## src/rtl/general_defines.sv

```systemverilog
`default_nettype none
// ============================================================================
// Package : general_defines
// Purpose : Shared widths and default sizing for the branch target buffer.
//           INSTR_MEM_IDX_W is the width of an instruction-memory index (PC).
// Revision: 1.0 - initial release
// ============================================================================
package general_defines;

  localparam int INSTR_MEM_IDX_W  = 8;
  localparam int DEFAULT_NUM_SETS = 16;
  localparam int DEFAULT_NUM_WAYS = 2;
  localparam int DEFAULT_CTR_W    = 2;

  // Index width that never collapses to zero bits (a 1-way set still needs
  // a legal 1-bit way index).
  function automatic int idx_w(input int n);
    return (n > 1) ? $clog2(n) : 1;
  endfunction

endpackage
`default_nettype wire

```

## src/rtl/btb_age_lru.sv

```systemverilog
`default_nettype none
// ============================================================================
// Module  : btb_age_lru
// Purpose : Age-based LRU state for one BTB set. Ages are a permutation of
//           0..NUM_WAYS-1; a touched way becomes age 0 and every way that was
//           younger than it ages by one. o_oldest names the way at age
//           NUM_WAYS-1. With NUM_WAYS=1 no age state exists.
// Ports   : clk, rst_n       - clock, async active-low reset
//           i_touch          - update/allocate hits this set this cycle
//           i_touch_way      - way being touched
//           o_oldest         - way holding the maximum age
// Revision: 1.0 - initial release
// ============================================================================
module btb_age_lru #(
  parameter int NUM_WAYS  = 2,
  parameter int WAY_IDX_W = 1
) (
  input  logic                 clk,
  input  logic                 rst_n,
  input  logic                 i_touch,
  input  logic [WAY_IDX_W-1:0] i_touch_way,
  output logic [WAY_IDX_W-1:0] o_oldest
);

  generate
    if (NUM_WAYS == 1) begin : g_no_age
      logic w_unused;
      assign w_unused = ^{clk, rst_n, i_touch, i_touch_way};
      assign o_oldest = '0;
    end else begin : g_age
      logic [WAY_IDX_W-1:0] r_age [NUM_WAYS];
      logic [WAY_IDX_W-1:0] w_touch_age;

      assign w_touch_age = r_age[i_touch_way];

      always_ff @(posedge clk or negedge rst_n) begin
        if (!rst_n) begin
          for (int w = 0; w < NUM_WAYS; w++) r_age[w] <= WAY_IDX_W'(w);
        end else if (i_touch) begin
          for (int w = 0; w < NUM_WAYS; w++) begin
            if (WAY_IDX_W'(w) == i_touch_way)
              r_age[w] <= '0;
            else if (r_age[w] < w_touch_age)
              r_age[w] <= r_age[w] + 1'b1;
          end
        end
      end

      always_comb begin
        o_oldest = '0;
        for (int w = 0; w < NUM_WAYS; w++)
          if (r_age[w] == WAY_IDX_W'(NUM_WAYS - 1)) o_oldest = WAY_IDX_W'(w);
      end
    end
  endgenerate

endmodule
`default_nettype wire

```

## src/rtl/btb_assoc.sv

```systemverilog
`default_nettype none
// ============================================================================
// Module  : btb_assoc
// Purpose : Set-associative branch target buffer with per-entry saturating
//           direction counters and age-based LRU replacement. Lookup is
//           purely combinational on the pre-edge state.
// Ports   : clk, rst_n                     - clock, async active-low reset
//           fetch_pc                       - lookup PC
//           btb_hit/btb_taken/btb_target   - lookup result (zero on miss)
//           update_valid/update_pc/
//           update_target/update_taken     - resolved branch
//           flush                          - invalidate all entries
// Revision: 1.0 - initial release
// ============================================================================
module btb_assoc
  import general_defines::*;
#(
  parameter int NUM_SETS = DEFAULT_NUM_SETS,
  parameter int NUM_WAYS = DEFAULT_NUM_WAYS,
  parameter int CTR_W    = DEFAULT_CTR_W
) (
  input  logic                       clk,
  input  logic                       rst_n,
  input  logic [INSTR_MEM_IDX_W-1:0] fetch_pc,
  output logic                       btb_hit,
  output logic                       btb_taken,
  output logic [INSTR_MEM_IDX_W-1:0] btb_target,
  input  logic                       update_valid,
  input  logic [INSTR_MEM_IDX_W-1:0] update_pc,
  input  logic [INSTR_MEM_IDX_W-1:0] update_target,
  input  logic                       update_taken,
  input  logic                       flush
);

  localparam int SET_IDX_W = $clog2(NUM_SETS);
  localparam int WAY_IDX_W = idx_w(NUM_WAYS);
  localparam logic [CTR_W-1:0] c_CTR_MAX  = {CTR_W{1'b1}};
  localparam logic [CTR_W-1:0] c_CTR_INIT = CTR_W'(1) << (CTR_W - 1);

  logic                       r_valid  [NUM_SETS][NUM_WAYS];
  logic [INSTR_MEM_IDX_W-1:0] r_tag    [NUM_SETS][NUM_WAYS];
  logic [INSTR_MEM_IDX_W-1:0] r_target [NUM_SETS][NUM_WAYS];
  logic [CTR_W-1:0]           r_ctr    [NUM_SETS][NUM_WAYS];

  logic [SET_IDX_W-1:0] w_fset;
  logic [SET_IDX_W-1:0] w_uset;
  logic                 w_uhit;
  logic [WAY_IDX_W-1:0] w_uhit_way;
  logic                 w_free;
  logic [WAY_IDX_W-1:0] w_free_way;
  logic [WAY_IDX_W-1:0] w_victim;
  logic [WAY_IDX_W-1:0] w_wr_way;
  logic                 w_wr_en;
  logic [CTR_W-1:0]     w_old_ctr;
  logic [CTR_W-1:0]     w_ctr_next;
  logic [NUM_SETS-1:0]  w_touch;
  logic [WAY_IDX_W-1:0] w_oldest [NUM_SETS];

  assign w_fset = fetch_pc[SET_IDX_W-1:0];
  assign w_uset = update_pc[SET_IDX_W-1:0];

  // Lookup: full-PC tag compare within the indexed set.
  always_comb begin
    btb_hit    = 1'b0;
    btb_taken  = 1'b0;
    btb_target = '0;
    for (int w = 0; w < NUM_WAYS; w++) begin
      if (r_valid[w_fset][w] && (r_tag[w_fset][w] == fetch_pc)) begin
        btb_hit    = 1'b1;
        btb_taken  = r_ctr[w_fset][w][CTR_W-1];
        btb_target = r_target[w_fset][w];
      end
    end
  end

  // Update-side tag match and lowest-index free way in the update set.
  always_comb begin
    w_uhit     = 1'b0;
    w_uhit_way = '0;
    w_free     = 1'b0;
    w_free_way = '0;
    for (int w = 0; w < NUM_WAYS; w++) begin
      if (r_valid[w_uset][w] && (r_tag[w_uset][w] == update_pc)) begin
        w_uhit     = 1'b1;
        w_uhit_way = WAY_IDX_W'(w);
      end
    end
    for (int w = NUM_WAYS - 1; w >= 0; w--) begin
      if (!r_valid[w_uset][w]) begin
        w_free     = 1'b1;
        w_free_way = WAY_IDX_W'(w);
      end
    end
  end

  assign w_victim = w_free ? w_free_way : w_oldest[w_uset];
  assign w_wr_way = w_uhit ? w_uhit_way : w_victim;
  // Not-taken misses never allocate, so they cause no write at all.
  assign w_wr_en  = update_valid && (w_uhit || update_taken);

  assign w_old_ctr = r_ctr[w_uset][w_uhit_way];
  always_comb begin
    w_ctr_next = w_old_ctr;
    if (update_taken) begin
      if (w_old_ctr != c_CTR_MAX) w_ctr_next = w_old_ctr + 1'b1;
    end else begin
      if (w_old_ctr != '0) w_ctr_next = w_old_ctr - 1'b1;
    end
  end

  always_ff @(posedge clk or negedge rst_n) begin
    if (!rst_n) begin
      for (int s = 0; s < NUM_SETS; s++) begin
        for (int w = 0; w < NUM_WAYS; w++) begin
          r_valid[s][w]  <= 1'b0;
          r_tag[s][w]    <= '0;
          r_target[s][w] <= '0;
          r_ctr[s][w]    <= '0;
        end
      end
    end else if (flush) begin
      // Flush only drops valid bits; counters and ages keep their values.
      for (int s = 0; s < NUM_SETS; s++)
        for (int w = 0; w < NUM_WAYS; w++)
          r_valid[s][w] <= 1'b0;
    end else if (w_wr_en) begin
      r_valid[w_uset][w_wr_way] <= 1'b1;
      r_tag[w_uset][w_wr_way]   <= update_pc;
      if (w_uhit) begin
        r_ctr[w_uset][w_wr_way] <= w_ctr_next;
        if (update_taken) r_target[w_uset][w_wr_way] <= update_target;
      end else begin
        r_ctr[w_uset][w_wr_way]    <= c_CTR_INIT;
        r_target[w_uset][w_wr_way] <= update_target;
      end
    end
  end

  generate
    for (genvar s = 0; s < NUM_SETS; s++) begin : g_set
      assign w_touch[s] = w_wr_en && !flush && (w_uset == SET_IDX_W'(s));

      btb_age_lru #(
        .NUM_WAYS  (NUM_WAYS),
        .WAY_IDX_W (WAY_IDX_W)
      ) u_lru (
        .clk         (clk),
        .rst_n       (rst_n),
        .i_touch     (w_touch[s]),
        .i_touch_way (w_wr_way),
        .o_oldest    (w_oldest[s])
      );
    end
  endgenerate

endmodule
`default_nettype wire

```

## config.mk

```make
export PLATFORM = asap7
export DESIGN_NAME = btb_assoc
export DESIGN_NICKNAME = d
export VERILOG_FILES = /design/src/rtl/general_defines.sv /design/src/rtl/btb_age_lru.sv /design/src/rtl/btb_assoc.sv
export SDC_FILE = /design/constraint.sdc
export NUM_CORES = 1
export LEC_CHECK = 0
export BUFFER_PORTS_ARGS = -buffer_cell BUFx2_ASAP7_75t_R
export CAP_MARGIN = 20
export CORE_ASPECT_RATIO = 1.75
export CORE_MARGIN = 1.2
export CORE_UTILIZATION = 61
export CORNER = TC
export DETAILED_ROUTE_END_ITERATION = 8
export PLACE_DENSITY = 0.88
export SLEW_MARGIN = 20
export SYNTH_ARGS = -nofsm -noshare
export SYNTH_HDL_FRONTEND = slang
export SYNTH_HIERARCHICAL = 1
export SYNTH_MINIMUM_KEEP_SIZE = 0
export SYNTH_SLANG_ARGS = --single-unit
```

## constraint.sdc

```tcl
# times in ps, capacitances in fF
create_clock -name clk -period 540 [get_ports clk]
set_input_delay 0 -clock clk [delete_from_list [all_inputs] [get_ports clk]]
set_output_delay 0 -clock clk [all_outputs]
set_load 2 [all_outputs]
```

Word-level counts from Yosys, hierarchy flattened:

Index checks and enable logic that the tools add are counted.

* flip-flop bits (word level): 640
* input bits: 29
* output and inout bits: 10
* word-level logic and storage cells: 549

* $add $sub $neg: 34
* magnitude comparators: 38
* equal/unequal tests: 37
* muxes and demuxes: 192
* bitwise operators: 9
* reduce and logical (&&, ||, !) cells: 79

Operators by type and width (count)
* 256-bit bitwise mux: 2
* 256-bit two-way mux: 2
* 16-bit binary-select mux with 4-bit select: 3
* 1-bit two-way mux: 143
* 16-bit two-way mux: 7
* 2-bit AND reduction: 33
* 64-bit bitwise mux: 1
* 16-bit demux with 4-bit select: 1
* 32-bit two-way mux: 2
* 64-bit two-way mux: 1
* 32-bit bitwise OR: 2
* 2-bit nonzero test: 18
* 1-bit adder, second input constant: 32
* 32-bit AND: 1
* 4-bit binary-select mux with 4-bit select: 2
* 4-bit equality test, second input constant: 8
* 8-bit equality test: 4
* 1-bit less-than comparator: 32
* 32-bit NOT: 1
* 2-bit by 1-bit != test with 1-bit output, second input constant: 15
* 1-bit logical AND: 24
* 2-bit two-way mux: 12
* 8-bit two-way mux: 3
* 4-bit two-way mux: 5
* other kinds (24): 35

Logic depth before layout (Yosys ltp):

Gate-level depths: netlist (run 1).

* depth after elaboration: 19
* mapped depth: 17
* depth with buffers taken out: 13

Hierarchy:

Netlist (run 1), hierarchy kept.

Modules (own cells, without submodules)
* btb_assoc: instances 1, cells each 3983, area each 534.051 um^2, sequential area each 230.481 um^2
* btb_age_lru: instances 16, cells each 9, area each 1.341 um^2, sequential area each 0.758 um^2

Least setup slack after synthesis (run 1):

Ideal clock, no wire load.

* path type: reg2reg
* start point: register r_tag[150] in the netlist's numbering
* end point: register r_target[104] in the netlist's numbering
* setup time: 19.1 ps
* data arrival time: 450.5 ps
* path slack: 70.4 ps
* stages on the path, launching flop included: 14
* path buffers: 2
* clock period less this slack: 469.6 ps
* cells stage by stage: DFFASRHQNx1 -> NAND2x1 -> OA211x2 -> OA33x2 -> OR2x2 -> AND5x1 -> NAND3x1 -> OR4x1 -> BUFx3 -> AND2x2 -> INVx2 -> BUFx3 -> OR2x2 -> AO21x1

* cells in the longest elaborated chain, start to end: 17
* elaborated cells between the ends (all ways): 23
* those cells by class: 2 x order compare; 2 x eq/ne; 13 x mux; 1 x bitwise; 5 x reduce/logical

Ends and longest elaborated chain
* start: declaration: line btb_assoc.sv:41 `logic [INSTR_MEM_IDX_W-1:0] r_tag [NUM_SETS][NUM_WAYS];`
* start signal: indexed assignment: line btb_assoc.sv:128 `r_tag[w_uset][w_wr_way] <= update_pc;`
* 16-bit binary-select mux with 4-bit select *: line btb_assoc.sv:83 `if (r_valid[w_uset][w] && (r_tag[w_uset][w] == update_pc)) begin`
* 16-bit two-way mux (implied by the code) * (2 in a row): line btb_assoc.sv:83
* 8-bit equality test *: line btb_assoc.sv:83
* 1-bit logical AND *: line btb_assoc.sv:83
* 1-bit two-way mux: line btb_assoc.sv:83
* 1-bit two-way mux *: line btb_assoc.sv:97 `assign w_wr_way = w_uhit ? w_uhit_way : w_victim;`
* net w_wr_way: line btb_assoc.sv:52 `logic [WAY_IDX_W-1:0] w_wr_way;`
* 1-bit NOT with 2-bit output (implied by the code) *: line btb_assoc.sv:131, btb_assoc.sv:134
* 2-bit greater-or-equal comparator (implied by the code) or 2-bit by 1-bit less-than comparator with 1-bit output (tied branches): line btb_assoc.sv:131, btb_assoc.sv:134
* 1-bit logical AND (implied by the code): line btb_assoc.sv:131, btb_assoc.sv:134
* 8-bit two-way mux (implied by the code): line btb_assoc.sv:131, btb_assoc.sv:134
* 8-bit demux with 1-bit select *: line btb_assoc.sv:131, btb_assoc.sv:134
* 16-bit two-way mux (implied by the code) *: line btb_assoc.sv:131, btb_assoc.sv:134
* 16-bit demux with 4-bit select *: line btb_assoc.sv:131, btb_assoc.sv:134
* 256-bit bitwise mux *: line btb_assoc.sv:131, btb_assoc.sv:134
* 256-bit two-way mux: line btb_assoc.sv:131 `if (update_taken) r_target[w_uset][w_wr_way] <= update_target;`
* 256-bit two-way mux *: line btb_assoc.sv:129 `if (w_uhit) begin`
* end signal: indexed assignment: line btb_assoc.sv:131
* end signal: indexed assignment: line btb_assoc.sv:134 `r_target[w_uset][w_wr_way] <= update_target;`
* end: declaration: line btb_assoc.sv:42 `logic [INSTR_MEM_IDX_W-1:0] r_target [NUM_SETS][NUM_WAYS];`

Mark *: on every way through the listed nets, which the timed path passes. The rest lies on a longest branch. The select of a mux whose other input is x is not followed.
A chain may end at the register's enable or synchronous reset.

Worst setup path in the final report (run 1):

* start point: register r_tag[69] in the netlist's numbering
* end point: register r_target[221] in the netlist's numbering

* cells in the longest elaborated chain, start to end: 17
* elaborated cells between the ends (all ways): 23
* those cells by class: 2 x order compare; 2 x eq/ne; 13 x mux; 1 x bitwise; 5 x reduce/logical

Ends and longest elaborated chain (line)
* 16-bit binary-select mux with 4-bit select *: btb_assoc.sv:83
* 16-bit two-way mux (implied by the code) * (2 in a row): btb_assoc.sv:83
* 8-bit equality test *: btb_assoc.sv:83
* 1-bit logical AND *: btb_assoc.sv:83
* 1-bit two-way mux: btb_assoc.sv:83
* 1-bit two-way mux: btb_assoc.sv:97
* 1-bit NOT with 2-bit output (implied by the code): btb_assoc.sv:131, btb_assoc.sv:134
* 2-bit greater-or-equal comparator (implied by the code) or 2-bit by 1-bit less-than comparator with 1-bit output (tied branches): btb_assoc.sv:131, btb_assoc.sv:134
* 1-bit logical AND (implied by the code): btb_assoc.sv:131, btb_assoc.sv:134
* 8-bit two-way mux (implied by the code): btb_assoc.sv:131, btb_assoc.sv:134
* 8-bit demux with 1-bit select: btb_assoc.sv:131, btb_assoc.sv:134
* 16-bit two-way mux (implied by the code): btb_assoc.sv:131, btb_assoc.sv:134
* 16-bit demux with 4-bit select: btb_assoc.sv:131, btb_assoc.sv:134
* 256-bit bitwise mux: btb_assoc.sv:131, btb_assoc.sv:134
* 256-bit two-way mux: btb_assoc.sv:131
* 256-bit two-way mux: btb_assoc.sv:129

Every way passes the cells marked *; elsewhere a longest branch is shown, timed or not. The select of a mux whose other input is x is not followed.

==> results.json, run 1 <==
{
  "status": "completed",
  "netlist_instances": 4127,
  "final_util": 0.666,
  "antenna_left": 0,
  "yosys_warnings": 48,
  "synth_area_per_cell_um2": 0.135,
  "io_buffer_count": 38,
  "m3_length_um": 8080,
  "ys_types": 43,
  "drc": 0,
  "grt_max_degree": 129,
  "setup_tns_ps": 0,
  "cts_tree": "built",
  "netlist_area_um2": 556,
  "ys_seq_area_frac": 0.437,
  "core_region_area_um2": 902,
  "insertion_delay_ps": 113,
  "n_fill_cell": 4399,
  "leakage_nw": 446,
  "routed-wl-m4_um": 2200,
  "grt_use_total": 0.164,
  "worstPathArrival_ps": 621,
  "vias": 42500,
  "setup_viol": 0,
  "fin_crit_sh": 0.992,
  "path_class": "flip-flop to flip-flop",
  "clk_pin_slew_ps": 20,
  "hold_violations": 0,
  "fp-row-count": 147,
  "die_area_um2": 1070,
  "fin_cells": 4992,
  "drtPass1Iterations": 5,
  "cp-start-kind": "flip-flop",
  "fin_ws_ps": 4.16,
  "endpoint_kind": "flip-flop",
  "hp-class": "input pin to flip-flop",
  "ys_ff_latch": 640,
  "cp_max_fo": 104,
  "via_per_inst": 8.51,
  "worstMarginPinSlew_ps": 251,
  "cts_buffer_depth": 3,
  "clock.fmax_ghz": 1.87,
  "final-seq-area_um2": 243,
  "m2Wirelength_um": 3460,
  "maxCapViolCount": 0,
  "num-nets-final": 4705,
  "fin_skew_ps": 14.9,
  "diodes": 0,
  "drtIter0Drc": 1404,
  "power.density_nw_per_um2": 5120,
  "grt_pass1_wl_um": 21900,
  "placed_area_um2": 581,
  "initial_core_util": 0.616,
  "dp.cells": 4865,
  "design_area_um2": 601,
  "ir_drop_v": 0.00276,
  "wl_um": 15000,
  "io_pins": 39,
  "maxSlewHeadroom": 0.217,
  "fp.dieH_um": 42.3,
  "whs_ps": 5.35,
  "drive_above_1_share": 0.237,
  "ys.flop_type": "DFFASRHQNx1",
  "dp_hpwl_um": 10500,
  "cts_num_sinks": 640,
  "fin_crit_ps": 536,
  "area_delta_synth_final_pct": 8.14,
  "cts_buffers": 30,
  "crit_required_ps": 625,
  "cts.htree.levels": 1,
  "die_x_um": 25.2,
  "async_flop_share": 1.00,
  "place.gp.congestion": 0.709,
  "multi_input_area_um2": 264,
  "routedWlPerCell_um": 3.01,
  "clockRootBuffer": "BUFx8",
  "grt.overflow.total": 0,
  "maxSlewViolCount": 0,
  "p_total_mw": 3.08,
  "place_ws_ps": 10.2,
  "rsz0062_at_grt": "true",
  "grt_pass1_vias": 37800
}
power by group:
group / internal (mW) / switching, mW / leakage (nW)
clock: 0.433 / 0.491 / 18.2
combinational: 0.342 / 0.425 / 316
sequential: 1.27 / 0.113 / 112
total: 2.05 / 1.03 / 446
metal layers:
metal | up-vias | GRT usage | share of wire
M7 | - | 0.00875 | 0.0070
M6 | 21 | 0.000465 | 0.0012
M5 | 29 | 0.0799 | 0.077
M4 | 647 | 0.0303 | 0.15
M3 | 4413 | 0.371 | 0.54
M2 | 22900 | 0.310 | 0.23
M1 | 14500 | - | -
critical path, cell delays in order, from the launching register on:
cell	delay (ps)
DFFASRHQNx1	66
BUFx3	26
NAND2x1	9
OA211x2	38
AO21x1	33
OA21x2	28
OR3x1	38
NAND3x1	23
OR4x1	44
AND2x2	36
BUFx6f	49
AND4x1	54
AO21x1	18
final cells by class:
class                   count  area share
multi-input cells        2657       0.439
flip-flops and latches    640       0.404
tie cells                 640      0.0466
repair buffers            245      0.0418
inverters                 462      0.0342
clock buffers              40      0.0180
well taps                 294      0.0143
clock inverters            14     0.00243
flip-flops by register name, indices dropped and copies added, names as in the netlist:
name / count
r_ctr: 64
g_set.u_lru/g_age.r_age: 32
r_tag: 256
r_target: 256
r_valid: 32
final timing paths:
| kind | from | endpoint | cells after the start | slack [ps] |
|---|---|---|---|---|
| hold / removal | update_target[4] | r_target[188] | 7 | 5 |
| setup / recovery | r_tag[69] | r_target[221] | 12 | 4 |
| hold reg to reg | r_tag[19] | r_tag[19] | 1 | 55 |
| min in group asynchronous | rst_n | r_ctr[23] | 8 | 9 |
| max in group asynchronous | rst_n | r_target[242] | 12 | 270 |
| setup reg to reg | r_tag[69] | r_target[221] | 12 | 4 |
cells by family after synthesis:
logic type / after synthesis / synth area share
other: 17 / 0.00134
AOI/OAI and AO/OA: 1275 / 0.247
buffers and inverters: 813 / 0.0874
and+or+nand+nor: 1370 / 0.225
xor gates and xnor gates: 12 / 0.00346
DFF: 640 / 0.437
synth_stat cells (37+ instances only):
cell / count / area share
DFFASRHQNx1: 640 / 0.44
OAI21x1: 62 / 0.013
AO21x1: 458 / 0.072
BUFx3: 69 / 0.011
AND2x2: 115 / 0.018
INVx1: 443 / 0.035
OA21x2: 238 / 0.044
AOI21x1: 47 / 0.0099
OA211x2: 344 / 0.072
OR3x1: 158 / 0.025
NAND2x1: 575 / 0.091
NOR2x1: 115 / 0.018
BUFx2: 265 / 0.035
AND4x1: 129 / 0.024
AOI22x1: 37 / 0.0097
AND3x1: 176 / 0.028
repair_timing:
item	4_1_cts	5_1_grt
gates cloned	0	1
hold buffers	62	3
endpoints found under the setup margin	9	8
setup buffers	2	0
pin swaps	0	6
hold endpoints to repair	934	12
resized for setup	1	16
placed cells by master (no fill, tap or decap), drive strengths merged, types with 47 or more instances in the layout:
cell type	count
AND2	115
AND3	176
AND4	129
AO21	460
AOI21	47
BUF	285
DFFASRHQN	640
INV	475
NAND2	591
NOR2	116
OA21	238
OA211	344
OAI21	62
OR3	158
TIEHI	640
No activity file was read; power rests on OpenSTA's default activity.
==> run 2, diff against run 1 <==
Settings changed: BUFFER_PORTS_ARGS -buffer_cell BUFx2_ASAP7_75t_R to not set, DONT_BUFFER_PORTS set to 1, GPL_TIMING_DRIVEN set to 0, PLACE_DENSITY 0.88 to 0.87.
Clock period 540 ps to 590 ps, I/O delays scaled along.
==> run 2 against run 1 <==
Against the previous run:
- the flow now finishes with violations (slew limit)
- clock-buffer cell count is 10 higher
- clock power is 3.8% higher
- core utilization is 2.0 points higher
==> results.json, run 2 (synthesized netlist as in run 1, its figures left out) <==
{
  "grt_use_total": 0.208,
  "insertion_delay_ps": 104,
  "path_class": "flip-flop to flip-flop",
  "vias": 46800,
  "fp.dieH_um": 42.3,
  "cts_buffers": 34,
  "via_per_inst": 8.96,
  "num-nets-final": 4932,
  "design_area_um2": 619,
  "maxSlewViolCount": 78,
  "drc": 0,
  "final_util": 0.686,
  "crit_required_ps": 665,
  "placed_area_um2": 593,
  "leakage_nw": 465,
  "maxCapViolCount": 0,
  "worstMarginPinSlew_ps": 382,
  "io_buffer_count": 0,
  "fp-row-count": 147,
  "area_delta_synth_final_pct": 11.4,
  "clockRootBuffer": "BUFx8",
  "place.gp.congestion": 0.781,
  "clock.fmax_ghz": 1.75,
  "worstPathArrival_ps": 648,
  "core_region_area_um2": 902,
  "power.density_nw_per_um2": 4830,
  "cp_max_fo": 41,
  "setup_tns_ps": 0,
  "p_total_mw": 2.99,
  "final_cell_mix": "DFFASRHQNx1, TIEHIx1, NAND2x1, AO21x1, INVx1",
  "grt_pass1_wl_um": 26200,
  "rsz0062_at_grt": "false",
  "initial_core_util": 0.616,
  "crit_slowest_cell": "DFFASRHQNx1",
  "antenna_left": 0,
  "endpoint_kind": "flip-flop",
  "fin_crit_sh": 0.971,
  "die_area_um2": 1070,
  "grt_max_degree": 212,
  "dp.cells": 5048,
  "fin_skew_ps": 14.9,
  "cts.htree.levels": 2,
  "fin_cells": 5222,
  "dp_hpwl_um": 14400,
  "clk_pin_slew_ps": 19,
  "die_x_um": 25.2,
  "violations": "slew limit",
  "fin_crit_ps": 573,
  "wl_um": 19200,
  "ir_drop_v": 0.00254,
  "status": "complete, but fails checks",
  "diodes": 0,
  "cts_num_sinks": 640,
  "top_regs": "r_tag x256, r_target x256, r_ctr x64",
  "cts_buffer_depth": 3,
  "grt.overflow.total": 0,
  "cp-start-kind": "flip-flop",
  "worst_path_largest_cell_delay_ps": 80,
  "io_pins": 39,
  "drtPass1Iterations": 8,
  "grt_pass1_vias": 40300,
  "maxSlewHeadroom": -0.194,
  "drtIter0Drc": 1488,
  "drive_above_1_share": 0.272,
  "cts_tree": "built",
  "routedWlPerCell_um": 3.67,
  "hp-class": "input pin to asynchronous set/reset pin",
  "crit_path_cell_trace": "NAND2x1 -> OA211x2 -> OA33x2 -> OR2x2 -> AND5x1 -> NAND3x1 -> OR4x1 -> BUFx3 -> AND2x2 -> INVx2 -> BUFx3 -> OR2x2 -> AO21x1 -> BUFx2",
  "setup_viol": 0,
  "hold_violations": 0
}
run 2: cell count changes in the layout (fill, tap and decap cells not counted), sizes merged:
cell / before / now
BUF: 285 / 518
INV: 475 / 470
CKINVDC: 1 / 3
run 2: layout make-up:
cell class,count,area [um2]
fillers,4487,284
multi-input cells,2657,264
flip-flops and latches,640,243
plain buffers,351,28.1
tie cells,640,28.0
inverters,462,20.5
clock buffers,50,13.3
repair buffers,117,12.3
well taps,294,8.57
clock inverters,11,1.84
run 2: where the power goes:
group,switching (mW),internal [mW],total [mW]
registers,0.106,1.17,1.27
clock network,0.476,0.485,0.960
logic,0.426,0.329,0.755
run 2: what timing repair did:
action / 4_1_cts / 5_1_grt
setup buffers: 0 / 0
endpoints found under the hold margin: 719 / 0
endpoints found under the setup margin: 0 / 0
hold buffers: 107 / 0
run 2: metrics by stage:
step / worst slack, ps / hold WS, ps
floorplan: 120 / -26.7
global placement: 54.1 / 20.0
detailed placement: 47.6 / -21.0
CTS: 36.0 / 0.431
global route: 21.9 / 2.86
finish: 17.4 / 4.23
run 2: worst paths after layout:
check                                                  to  slack (ps)        startpoint  cells after the start
hold reg to reg                                 r_tag[18]          55         r_tag[18]                      1
setup reg to reg                            r_target[143]          17        r_tag[150]                     14
hold / removal                              r_target[249]           4             rst_n                      8
min in group clk                            r_target[111]           5  update_target[7]                      6
max in group asynchronous  g_set[14].u_lru/g_age.r_age[0]         336             rst_n                     10
setup / recovery                            r_target[143]          17        r_tag[150]                     14
run 2: metal layers:
layer	global-route usage	wire [um]	vias up
M5	0.167	2600	65
M2	0.339	3830	24600
M4	0.0505	2820	1486
M7	0.00912	101	-
M1	-	-	15000
M3	0.457	9760	5635
M6	0.000290	47	22
run 2: critical path, delay by kind of cell (launching register included):
kind	cells	cell delay, ps
and+or+nand+nor	7	238
DFF	1	80
buffers and inverters	4	132
AOI/OAI and AO/OA	3	88
